==> config.mk <==
export PLATFORM = ihp-sg13g2
export DESIGN_NAME = vga_pixel_shifter_flat
export DESIGN_NICKNAME = d
export VERILOG_FILES = /design/src/rtl/vga_pkg.sv /design/src/rtl/vga_pixel_shifter_if.sv /design/src/rtl/vga_word_fifo.sv /design/src/rtl/vga_pixel_shifter.sv /design/src/flat_wrapper.sv
export SDC_FILE = /design/constraint.sdc
export NUM_CORES = 1
export LEC_CHECK = 0
export ABC_AREA = 1
export BUFFER_PORTS_ARGS = -buffer_cell sg13g2_buf_2
export CAP_MARGIN = 20
export CORE_ASPECT_RATIO = 1.25
export CORE_MARGIN = 24
export CORE_UTILIZATION = 31
export CTS_CLUSTER_DIAMETER = 150
export DETAILED_ROUTE_END_ITERATION = 10
export GPL_ROUTABILITY_DRIVEN = 0
export GPL_TIMING_DRIVEN = 0
export SYNTH_ARGS = -nofsm -noshare
export SYNTH_HDL_FRONTEND = slang
export SYNTH_HIERARCHICAL = 1
export SYNTH_SLANG_ARGS = --single-unit
==> constraint.sdc <==
create_clock -name clk -period 1.8 [get_ports clk]
set_input_delay 0.27 -clock clk [delete_from_list [all_inputs] [get_ports clk]]
set_output_delay 0.27 -clock clk [all_outputs]
set_load 0.02 [all_outputs]
==> src/rtl/vga_pkg.sv <==
// Shared types and rules for the VGA pixel shifter.
// Word width default, repeat encoding and refill threshold live here.
package vga_pkg;

    localparam int WORD_W_DEF = 32;

    // Clocks per pixel minus one: 0..3 -> 1..4 clocks.
    typedef logic [1:0] rep_cfg_t;

    function automatic logic refill_needed(
        input int unsigned level,
        input int unsigned depth
    );
        return level <= depth / 2;
    endfunction

endpackage

==> src/rtl/vga_pixel_shifter_if.sv <==
// CPU-side pixel word push handshake.
// The master drives words, the shifter answers with wr_ready.
interface vga_pixel_shifter_if
    import vga_pkg::*;
#(
    parameter int WORD_W = WORD_W_DEF
);
    logic              wr_valid;
    logic [WORD_W-1:0] wr_data;
    logic              wr_ready;

    modport master (
        output wr_valid,
        output wr_data,
        input  wr_ready
    );

    modport slave (
        input  wr_valid,
        input  wr_data,
        output wr_ready
    );
endinterface

==> src/rtl/vga_word_fifo.sv <==
// Small word FIFO feeding the pixel shifter.
// Flush wins over push and pop.
module vga_word_fifo #(
    parameter  int DEPTH = 4,
    parameter  int W     = 32,
    localparam int AW    = $clog2(DEPTH)
) (
    input  logic         clk,
    input  logic         rst_n,
    input  logic         push,
    input  logic         pop,
    input  logic         flush,
    input  logic [W-1:0] wdata,
    output logic [W-1:0] rdata,
    output logic [AW:0]  level,
    output logic         full,
    output logic         empty
);
    logic [W-1:0] mem_q [DEPTH];
    logic [W-1:0] mem_d [DEPTH];
    logic [AW-1:0] wr_ptr_q, wr_ptr_d;
    logic [AW-1:0] rd_ptr_q, rd_ptr_d;
    logic [AW:0] level_q, level_d;
    logic do_push, do_pop;

    assign full    = level_q == (AW+1)'(DEPTH);
    assign empty   = level_q == '0;
    assign level   = level_q;
    assign rdata   = mem_q[rd_ptr_q];
    assign do_push = push && !full;
    assign do_pop  = pop && !empty;

    always_comb begin
        mem_d    = mem_q;
        wr_ptr_d = wr_ptr_q;
        rd_ptr_d = rd_ptr_q;
        level_d  = level_q;
        if (flush) begin
            wr_ptr_d = '0;
            rd_ptr_d = '0;
            level_d  = '0;
        end else begin
            if (do_push) begin
                mem_d[wr_ptr_q] = wdata;
                wr_ptr_d = wr_ptr_q + 1'b1;
            end
            if (do_pop) begin
                rd_ptr_d = rd_ptr_q + 1'b1;
            end
            if (do_push && !do_pop) begin
                level_d = level_q + 1'b1;
            end else if (do_pop && !do_push) begin
                level_d = level_q - 1'b1;
            end
        end
    end

    always_ff @(posedge clk or negedge rst_n) begin
        if (!rst_n) begin
            for (int i = 0; i < DEPTH; i++) begin
                mem_q[i] <= '0;
            end
            wr_ptr_q <= '0;
            rd_ptr_q <= '0;
            level_q  <= '0;
        end else begin
            mem_q    <= mem_d;
            wr_ptr_q <= wr_ptr_d;
            rd_ptr_q <= rd_ptr_d;
            level_q  <= level_d;
        end
    end
endmodule

==> src/rtl/vga_pixel_shifter.sv <==
// 1bpp VGA pixel shifter with word FIFO, pixel repeat and underflow flag.
// Bit 0 of each word is shown first; reload on the last bit is gapless.
module vga_pixel_shifter
    import vga_pkg::*;
#(
    parameter  int FIFO_DEPTH = 4,
    parameter  int WORD_W     = WORD_W_DEF,
    localparam int LW         = $clog2(FIFO_DEPTH) + 1,
    localparam int BW         = $clog2(WORD_W)
) (
    input  logic     clk,
    input  logic     rst_n,
    vga_pixel_shifter_if.slave wr,
    input  logic     pixel_en,
    input  logic     frame_start,
    input  rep_cfg_t repeat_cfg,
    input  logic     clr_underflow,
    output logic     pixel,
    output logic [LW-1:0] fifo_level,
    output logic     refill_req,
    output logic     underflow
);
    localparam logic [BW-1:0] LAST_BIT = BW'(WORD_W - 1);

    logic [WORD_W-1:0] sh_q, sh_d;
    logic [BW-1:0] bit_cnt_q, bit_cnt_d;
    rep_cfg_t rep_cnt_q, rep_cnt_d;
    rep_cfg_t rep_cfg_q, rep_cfg_d;
    logic sh_valid_q, sh_valid_d;
    logic pixel_q, pixel_d;
    logic underflow_q, underflow_d;
    logic uf_set, consume, step, last;
    rep_cfg_t eff_cfg;
    logic fifo_push, fifo_pop, fifo_full, fifo_empty;
    logic [WORD_W-1:0] fifo_rdata;

    assign wr.wr_ready = !fifo_full && !frame_start;
    assign fifo_push   = wr.wr_valid && wr.wr_ready;
    assign refill_req  = refill_needed(32'(fifo_level), 32'(FIFO_DEPTH));
    assign pixel       = pixel_q;
    assign underflow   = underflow_q;

    // A new repeat setting only takes effect at the start of a pixel.
    assign eff_cfg   = (rep_cnt_q == '0) ? repeat_cfg : rep_cfg_q;
    assign rep_cfg_d = eff_cfg;
    assign consume   = pixel_en && sh_valid_q;
    assign step      = consume && (rep_cnt_q == eff_cfg);
    assign last      = step && (bit_cnt_q == LAST_BIT);

    always_comb begin
        sh_d        = sh_q;
        bit_cnt_d   = bit_cnt_q;
        rep_cnt_d   = rep_cnt_q;
        sh_valid_d  = sh_valid_q;
        pixel_d     = 1'b0;
        uf_set      = 1'b0;
        fifo_pop    = 1'b0;
        if (frame_start) begin
            sh_valid_d = 1'b0;
            bit_cnt_d  = '0;
            rep_cnt_d  = '0;
        end else begin
            if (consume) begin
                pixel_d = sh_q[0];
                if (step) begin
                    sh_d      = sh_q >> 1;
                    bit_cnt_d = bit_cnt_q + 1'b1;
                    rep_cnt_d = '0;
                end else begin
                    rep_cnt_d = rep_cnt_q + 2'd1;
                end
            end
            uf_set = pixel_en && !sh_valid_q;
            if (last && fifo_empty) begin
                sh_valid_d = 1'b0;
            end
            if (!fifo_empty && (!sh_valid_q || last)) begin
                fifo_pop   = 1'b1;
                sh_d       = fifo_rdata;
                bit_cnt_d  = '0;
                rep_cnt_d  = '0;
                sh_valid_d = 1'b1;
            end
        end
        underflow_d = clr_underflow ? 1'b0 : (underflow_q || uf_set);
    end

    always_ff @(posedge clk or negedge rst_n) begin
        if (!rst_n) begin
            sh_q        <= '0;
            bit_cnt_q   <= '0;
            rep_cnt_q   <= '0;
            rep_cfg_q   <= '0;
            sh_valid_q  <= 1'b0;
            pixel_q     <= 1'b0;
            underflow_q <= 1'b0;
        end else begin
            sh_q        <= sh_d;
            bit_cnt_q   <= bit_cnt_d;
            rep_cnt_q   <= rep_cnt_d;
            rep_cfg_q   <= rep_cfg_d;
            sh_valid_q  <= sh_valid_d;
            pixel_q     <= pixel_d;
            underflow_q <= underflow_d;
        end
    end

    vga_word_fifo #(
        .DEPTH (FIFO_DEPTH),
        .W     (WORD_W)
    ) u_fifo (
        .clk   (clk),
        .rst_n (rst_n),
        .push  (fifo_push),
        .pop   (fifo_pop),
        .flush (frame_start),
        .wdata (wr.wr_data),
        .rdata (fifo_rdata),
        .level (fifo_level),
        .full  (fifo_full),
        .empty (fifo_empty)
    );
endmodule

==> src/flat_wrapper.sv <==
// flat-port wrapper written by rule: the top's interface ports become plain ports
module vga_pixel_shifter_flat import vga_pkg::*;
#(
    parameter  int FIFO_DEPTH = 4,
    parameter  int WORD_W     = WORD_W_DEF,
    localparam int LW         = $clog2(FIFO_DEPTH) + 1,
    localparam int BW         = $clog2(WORD_W)
)
  (clk, rst_n, pixel_en, frame_start, repeat_cfg, clr_underflow, pixel, fifo_level, refill_req, underflow, wr_wr_valid, wr_wr_data, wr_wr_ready);
  vga_pixel_shifter_if #(.WORD_W(WORD_W)) wr_i ();
  input  logic clk;
  input  logic rst_n;
  input  logic pixel_en;
  input  logic frame_start;
  input  rep_cfg_t repeat_cfg;
  input  logic clr_underflow;
  output logic pixel;
  output logic [LW-1:0] fifo_level;
  output logic refill_req;
  output logic underflow;
  input wire logic [$bits(wr_i.wr_valid)-1:0] wr_wr_valid;
  input wire logic [$bits(wr_i.wr_data)-1:0] wr_wr_data;
  output wire logic [$bits(wr_i.wr_ready)-1:0] wr_wr_ready;
  assign wr_i.wr_valid = wr_wr_valid;
  assign wr_i.wr_data = wr_wr_data;
  assign wr_wr_ready = wr_i.wr_ready;
  vga_pixel_shifter #(.FIFO_DEPTH(FIFO_DEPTH), .WORD_W(WORD_W)) u_core (.clk(clk), .rst_n(rst_n), .wr(wr_i), .pixel_en(pixel_en), .frame_start(frame_start), .repeat_cfg(repeat_cfg), .clr_underflow(clr_underflow), .pixel(pixel), .fifo_level(fifo_level), .refill_req(refill_req), .underflow(underflow));
endmodule
==> flow_metrics.tcl, run 1 <==
set metrics [dict create \
    avgSynthCellArea_um2 15.7 \
    crit_slowest_cell "dfrbpq_2" \
    setup_ws_ns 0.0640 \
    clkTransAtPathRegs_ns 0.03 \
    status "finished, violations left" \
    num_vias 8000 \
    min_period_over_period_pct 96.4 \
    min_to "u_core/underflow" \
    r2r_start "u_core/rep_cnt_q[1]" \
    violations "max-fanout violations" \
    setup_violations 0 \
    crit_buf_inv 13 \
    ys.flop_type "dfrbpq_1" \
    maxSlewViolCount 0 \
    cp_cell_sequence "nor2_1 > nand2b_1 > nand3_1 > nand4_1 > buf_1 > buf_1 > buf_1 > buf_1 > buf_1 > buf_1 > buf_1 > buf_1 > buf_1 > buf_1 > buf_1 > buf_1 > buf_1 > nand3_1 > nor2_1" \
    hold_class "in -> reg" \
    rsz0062_at_grt "yes" \
    finalHoldViolations 0 \
    min_period_ns 1.74 \
    yosys_register_bits 179 \
    drt_iter0_drc 621 \
    antenna_found_initial 0 \
    syn_to_final_growth_pct 18.3 \
    p_int_mw 10.9 \
    drt_first_pass_iters 4 \
    grt_usage_pct 6.32 \
    vias_per_cell 6.37 \
    pre_cts_slack_ns -0.372 \
    swShare_pct 24.5 \
    reg2reg_to "u_core/bit_cnt_q[4]" \
    rr_worst_depth 19 \
    drv_fanout 1 \
    yosys_warnings 5 \
    ant_nets 0 \
    placed_cells 1174 \
    power.density_nw_per_um2 752 \
    well_tap_count 0 \
    clockPowerShare_pct 27.6 \
    drive_above_1_share_pct 14.6 \
    grt_pass1_wl_mm 56.1 \
    syn_area_um2 16200 \
    design_area_um2 19100 \
    r2r_slack_ns 0.06 \
    hpwl_mm 27.9 \
    numCtsBuffers 49 \
    synth_top_area_cell "dfrbpq_1" \
    ys_seq_area_share_pct 54.2 \
    crit_path_start_kind "flip-flop" \
    yosys-top-cells-area "dfrbpq_1 54%, nand2_1 14%, o21ai_1 7.5%" \
    crit_path_end_kind "flip-flop" \
    cp_common_cell "buf_1" \
    worst_slew_pin_slew_ns 0.254 \
    cts-htree-levels 5 \
    net-switching-power_mw 3.53 \
    stdcell_count 1256 \
    finClkSkew_ns 0.00515 \
    max_slew_margin_pct 89.9 \
    syn_inst 1033 \
    place_area_um2 17300 \
    portBuffers 46 \
    final_nets 1285 \
    synthTopCellsByCount "308 x nand2_1, 179 x dfrbpq_1, 134 x o21ai_1" \
    clk_latency_ns 0.38 \
    numClockSinks 179 \
    grt_max_degree 17 \
    grt_pass1_vias 7959 \
    fmax_mhz 576 \
    cp_top_family "buffers and inverters" \
    cts_root_buf "buf_8" \
    die_area_um2 76600 \
    crit_type "reg -> reg" \
    worstPathMaxFanout 4 \
    power.share.sequential_pct 51.6 \
    rows 66 \
    setup_tns_ns 0 \
    ios 47 \
    remaining_drc_errors 0 \
    core_um2 50900 \
    synth_cell_type_count 26 \
    slowest_delay_ns 0.20 \
    worstHoldStart "pixel_en" \
    die_w_um 252 \
    p_leak_nw 2090 \
    required_ns 2.06 \
    grt_overflow 0 \
    path_depth 19 \
    die_h_um 303 \
    drv_cap 0 \
    wirelength_mm 36.5 \
    hold_slack_ns 0.110 \
    yosysMostFrequentCell "nand2_1" \
    insertedDiodeCount 0 \
    wl_per_cell_um 29.1 \
    synth.top_cell.area_share_pct 54.2 \
    synth_nets 1073 \
    crit_start "u_core/rep_cnt_q[1]" \
    cts_tree "built" \
    worstHoldPathCells 3 \
    pwr-share-comb_pct 20.8 \
    start_util_pct 31.8 \
    ir_drop_mv 34.5 \
    arrival_ns 1.99 \
    clock_path_buffers 3 \
]
==> per-layer routing <==
metal,GRT usage [%],up-vias,wire length [µm]
Metal1,-,3931,-
Metal5,0,-,0
Metal3,8.85,289,14500
Metal4,0.274,0,2400
Metal2,17.1,3780,19600
==> cell usage in the layout, fill, tap and decap left out <==
cell and instances:
buf_16 24, and2_1 2, xor2_1 2, nand3_1 77, inv_1 126, nand2_1 306
nand2b_1 3, nor2_2 3, nor3_2 1, a21oi_1 71, inv_4 3, and3_1 1
nand2_2 8, buf_8 53, nand4_1 4, nor2b_1 3, dfrbpq_2 4, buf_4 14
buf_2 71, and2_2 1, buf_1 115, dfrbpq_1 175, nand3b_1 1, a22oi_1 32
dlygate4sd3_1 1, inv_2 2, o21ai_1 134, nor2_1 13, nor3_1 6
==> stage by stage <==
| step | total power, mW | util (%) |
|---|---|---|
| 2_1_floorplan | 9.35 | - |
| 3_3_place_gp | 10.2 | 32.6 |
| 3_5_place_dp | 10.4 | 34.0 |
| 4_1_cts | 14.4 | 37.2 |
| 5_1_grt | 15.1 | 37.6 |
| 6_report | 14.4 | 37.6 |
==> repair_timing <==
item,4_1_cts,5_1_grt
pin swaps,1,8
setup buffers,2,17
hold buffers,1,0
setup endpoints to repair,122,140
endpoints found under the hold margin,1,0
resized for setup,19,24
==> logic make-up after synthesis <==
kind of cell	share of synthesized area, %
XOR/XNOR	0.179
AO/OA/AOI/OAI	13.6
AND/OR/NAND/NOR	20.6
buffers and inverters	11.3
flip-flops	54.2
==> tightest hold or removal path: cells and delay by family <==
kind / cells / cell delay, ns
and+or+nand+nor: 1 / 0.06
buffers and inverters: 1 / 0.07
AOI/OAI and AO/OA: 1 / 0.06
==> power by group through the flow <==
stage | Combinational [mW] | Clock, mW | Sequential (mW)
2_1_floorplan | 1.98 | 0 | 7.36
3_3_place_gp | 2.69 | 0 | 7.47
3_5_place_dp | 2.94 | 0 | 7.46
4_1_cts | 2.98 | 4.00 | 7.42
5_1_grt | 3.42 | 4.18 | 7.51
6_report | 2.99 | 3.98 | 7.42
==> state kept, by name, indices dropped and copies added (netlist names) <==
signal                  count
u_core/u_fifo/mem_q       128
u_core/sh_q                32
u_core/bit_cnt_q            5
u_core/u_fifo/level         3
u_core/rep_cfg_q            2
u_core/rep_cnt_q            2
u_core/u_fifo/rd_ptr_q      2
u_core/u_fifo/wr_ptr_q      2
u_core/pixel                1
u_core/sh_valid_q           1
u_core/underflow            1
==> final cells by class <==
class	instances	area (µm²)
plain buffers	68	1180
clock buffers	49	1500
clock inverters	13	70.8
fillers	3248	31800
inverters	118	662
multi-input cells	668	5590
flip-flops and latches	179	8780
repair buffers	161	1350
==> worst max path at each step <==
stage	to	slack (ns)
global placement	u_core/u_fifo/mem_q[61]	-1.00
CTS	u_core/u_fifo/mem_q[40]	0.0007
finish	u_core/bit_cnt_q[4]	0.06
detailed placement	u_core/u_fifo/mem_q[55]	-0.37
floorplan	u_core/u_fifo/level[2]	0.29
global route	u_core/bit_cnt_q[4]	-0.11
No activity file was read; power rests on OpenSTA's default activity.
==> run 2, diff against run 1 <==
BUFFER_PORTS_ARGS = -buffer_cell sg13g2_buf_4   (was -buffer_cell sg13g2_buf_2)
==> flow_metrics.tcl, run 2 (synthesis results as in run 1) <==
set metrics [dict create \
    drv_fanout 1 \
    crit_path_end_kind "flip-flop" \
    fin_util_pct 38.0 \
    grt_usage_pct 6.11 \
    die_area_um2 76600 \
    die_w_um 252 \
    power.density_nw_per_um2 746 \
    num_vias 7757 \
    insertedDiodeCount 0 \
    rr_worst_depth 14 \
    hpwl_mm 27.6 \
    rsz0062_at_grt "yes" \
    arrival_ns 1.90 \
    finClkSkew_ns 0.00428 \
    drt_iter0_drc 508 \
    clkTransAtPathRegs_ns 0.03 \
    ant_nets 0 \
    top_regs "u_core/u_fifo/mem_q (128), u_core/sh_q (32), u_core/bit_cnt_q (5)" \
    grt_max_degree 17 \
    fmax_mhz 598 \
    min_period_ns 1.67 \
    worstPathMaxFanout 8 \
    maxSlewViolCount 0 \
    fin_total_pwr_mw 14.4 \
    place_area_um2 17500 \
    grt_pass1_wl_mm 54.4 \
    drv_cap 0 \
    remaining_drc_errors 0 \
    nFillCells 3235 \
    cts-htree-levels 5 \
    worst_slew_pin_slew_ns 0.266 \
    antenna_found_initial 0 \
    status "finished, violations left" \
    die_h_um 303 \
    portBuffers 46 \
    worstHoldStart "frame_start" \
    vias_per_cell 6.23 \
    final_cell_mix "305 x nand2_1, 174 x dfrbpq_1, 134 x o21ai_1" \
    reg2reg_to "u_core/u_fifo/mem_q[96]" \
    seq_area_um2 8780 \
    min_period_over_period_pct 93.0 \
    top_register "u_core/u_fifo/mem_q" \
    numClockSinks 179 \
    ir_drop_mv 14.2 \
    clk_latency_ns 0.37 \
    largest_register_ffs 128 \
    start_util_pct 31.8 \
    drive_above_1_share_pct 15.1 \
    core_um2 50900 \
    syn_to_final_growth_pct 19.4 \
    crit_path_start_kind "flip-flop" \
    crit_type "reg -> reg" \
    final_nets 1275 \
    max_slew_margin_pct 89.4 \
    r2r_slack_ns 0.13 \
    grt_pass1_vias 7809 \
    hold_class "in -> reg" \
    drt_first_pass_iters 5 \
    clock_path_buffers 3 \
    r2r_start "u_core/u_fifo/level[1]" \
    setup_violations 0 \
    grt_overflow 0 \
    well_tap_count 0 \
    min_to "u_core/sh_valid_q" \
    finalHoldViolations 0 \
    design_area_um2 19300 \
    worstHoldPathCells 2 \
    required_ns 2.03 \
    rows 66 \
    violations "max-fanout violations" \
    p_leak_nw 2090 \
    cts_tree "built" \
    wirelength_mm 35.8 \
    wl_per_cell_um 28.7 \
    multiInputGateArea_um2 5600 \
    cts_root_buf "buf_8" \
    numCtsBuffers 49 \
    hold_slack_ns 0.0847 \
    layout_commonest_cell "nand2_1" \
    ios 47 \
]
[run 2: changes by cell type in the layout (fill, tap and decap cells not counted), sizes merged]
cell	change
buf	-10
[run 2: layout make-up]
| cell class | instances | area share (%) |
|---|---|---|
| buffer | 68 | 6.12 |
| clock buffer | 49 | 7.79 |
| clock inverter | 13 | 0.366 |
| inverter | 118 | 3.38 |
| multi-input combinational | 668 | 29.0 |
| sequential | 179 | 45.4 |
| timing repair buffer | 151 | 7.88 |
[run 2: per-stage QoR]
stage	instances	TNS (ns)	setup slack, ns
final	1246	0	0.127
after CTS	1238	0	0.00135
after floorplan	1033	0	0.291
after global routing	1246	-0.00918	-0.00918
after global placement	1079	-0.0422	-0.0422
after detailed placement	1173	-31.31	-0.361
[run 2: critical path, stage by stage (launching register included)]
cell      delay [ns]
dfrbpq_2        0.21
nor2_2          0.06
nand2_2         0.05
inv_1           0.04
nor2_2          0.07
and2_2          0.14
nand3_1         0.08
buf_4           0.10
inv_2           0.04
nand3_1         0.07
buf_4           0.09
buf_2           0.16
buf_8           0.11
buf_1           0.16
o21ai_1         0.14
[run 2: power breakdown]
group / switching [mW] / internal, mW
registers: 0.400 / 7.03
clock network: 1.29 / 2.66
logic: 1.82 / 1.21
total: 3.51 / 10.9
[run 2: worst max path at each step]
stage	from	endpoint	slack, ns
after global placement	pixel_en	u_core/u_fifo/level[2]	-0.04
after global routing	u_core/rep_cnt_q[0]	u_core/u_fifo/level[2]	-0.009
after floorplan	pixel_en	u_core/u_fifo/level[2]	0.29
final	u_core/u_fifo/level[1]	u_core/u_fifo/mem_q[96]	0.13
after detailed placement	u_core/u_fifo/level[1]	u_core/u_fifo/mem_q[62]	-0.36
after CTS	u_core/u_fifo/level[1]	u_core/u_fifo/mem_q[96]	0.001
[run 2: routing by layer]
layer	part of all wire, %	vias up	wire length (µm)	GRT usage, %
Metal5	0.056	-	20	0
Metal4	5.0	2	1800	0.0949
Metal3	40	246	14100	8.61
Metal2	55	3598	19800	16.6
Metal1	-	3911	-	-
[run 2: repair_timing]
action                     in CTS  in global routing
resized for setup              28                 16
pin swaps                       2                  4
hold endpoints to repair        1                  0
setup endpoints to repair     131                139
hold buffers                    1                  0
setup buffers                   2                  8
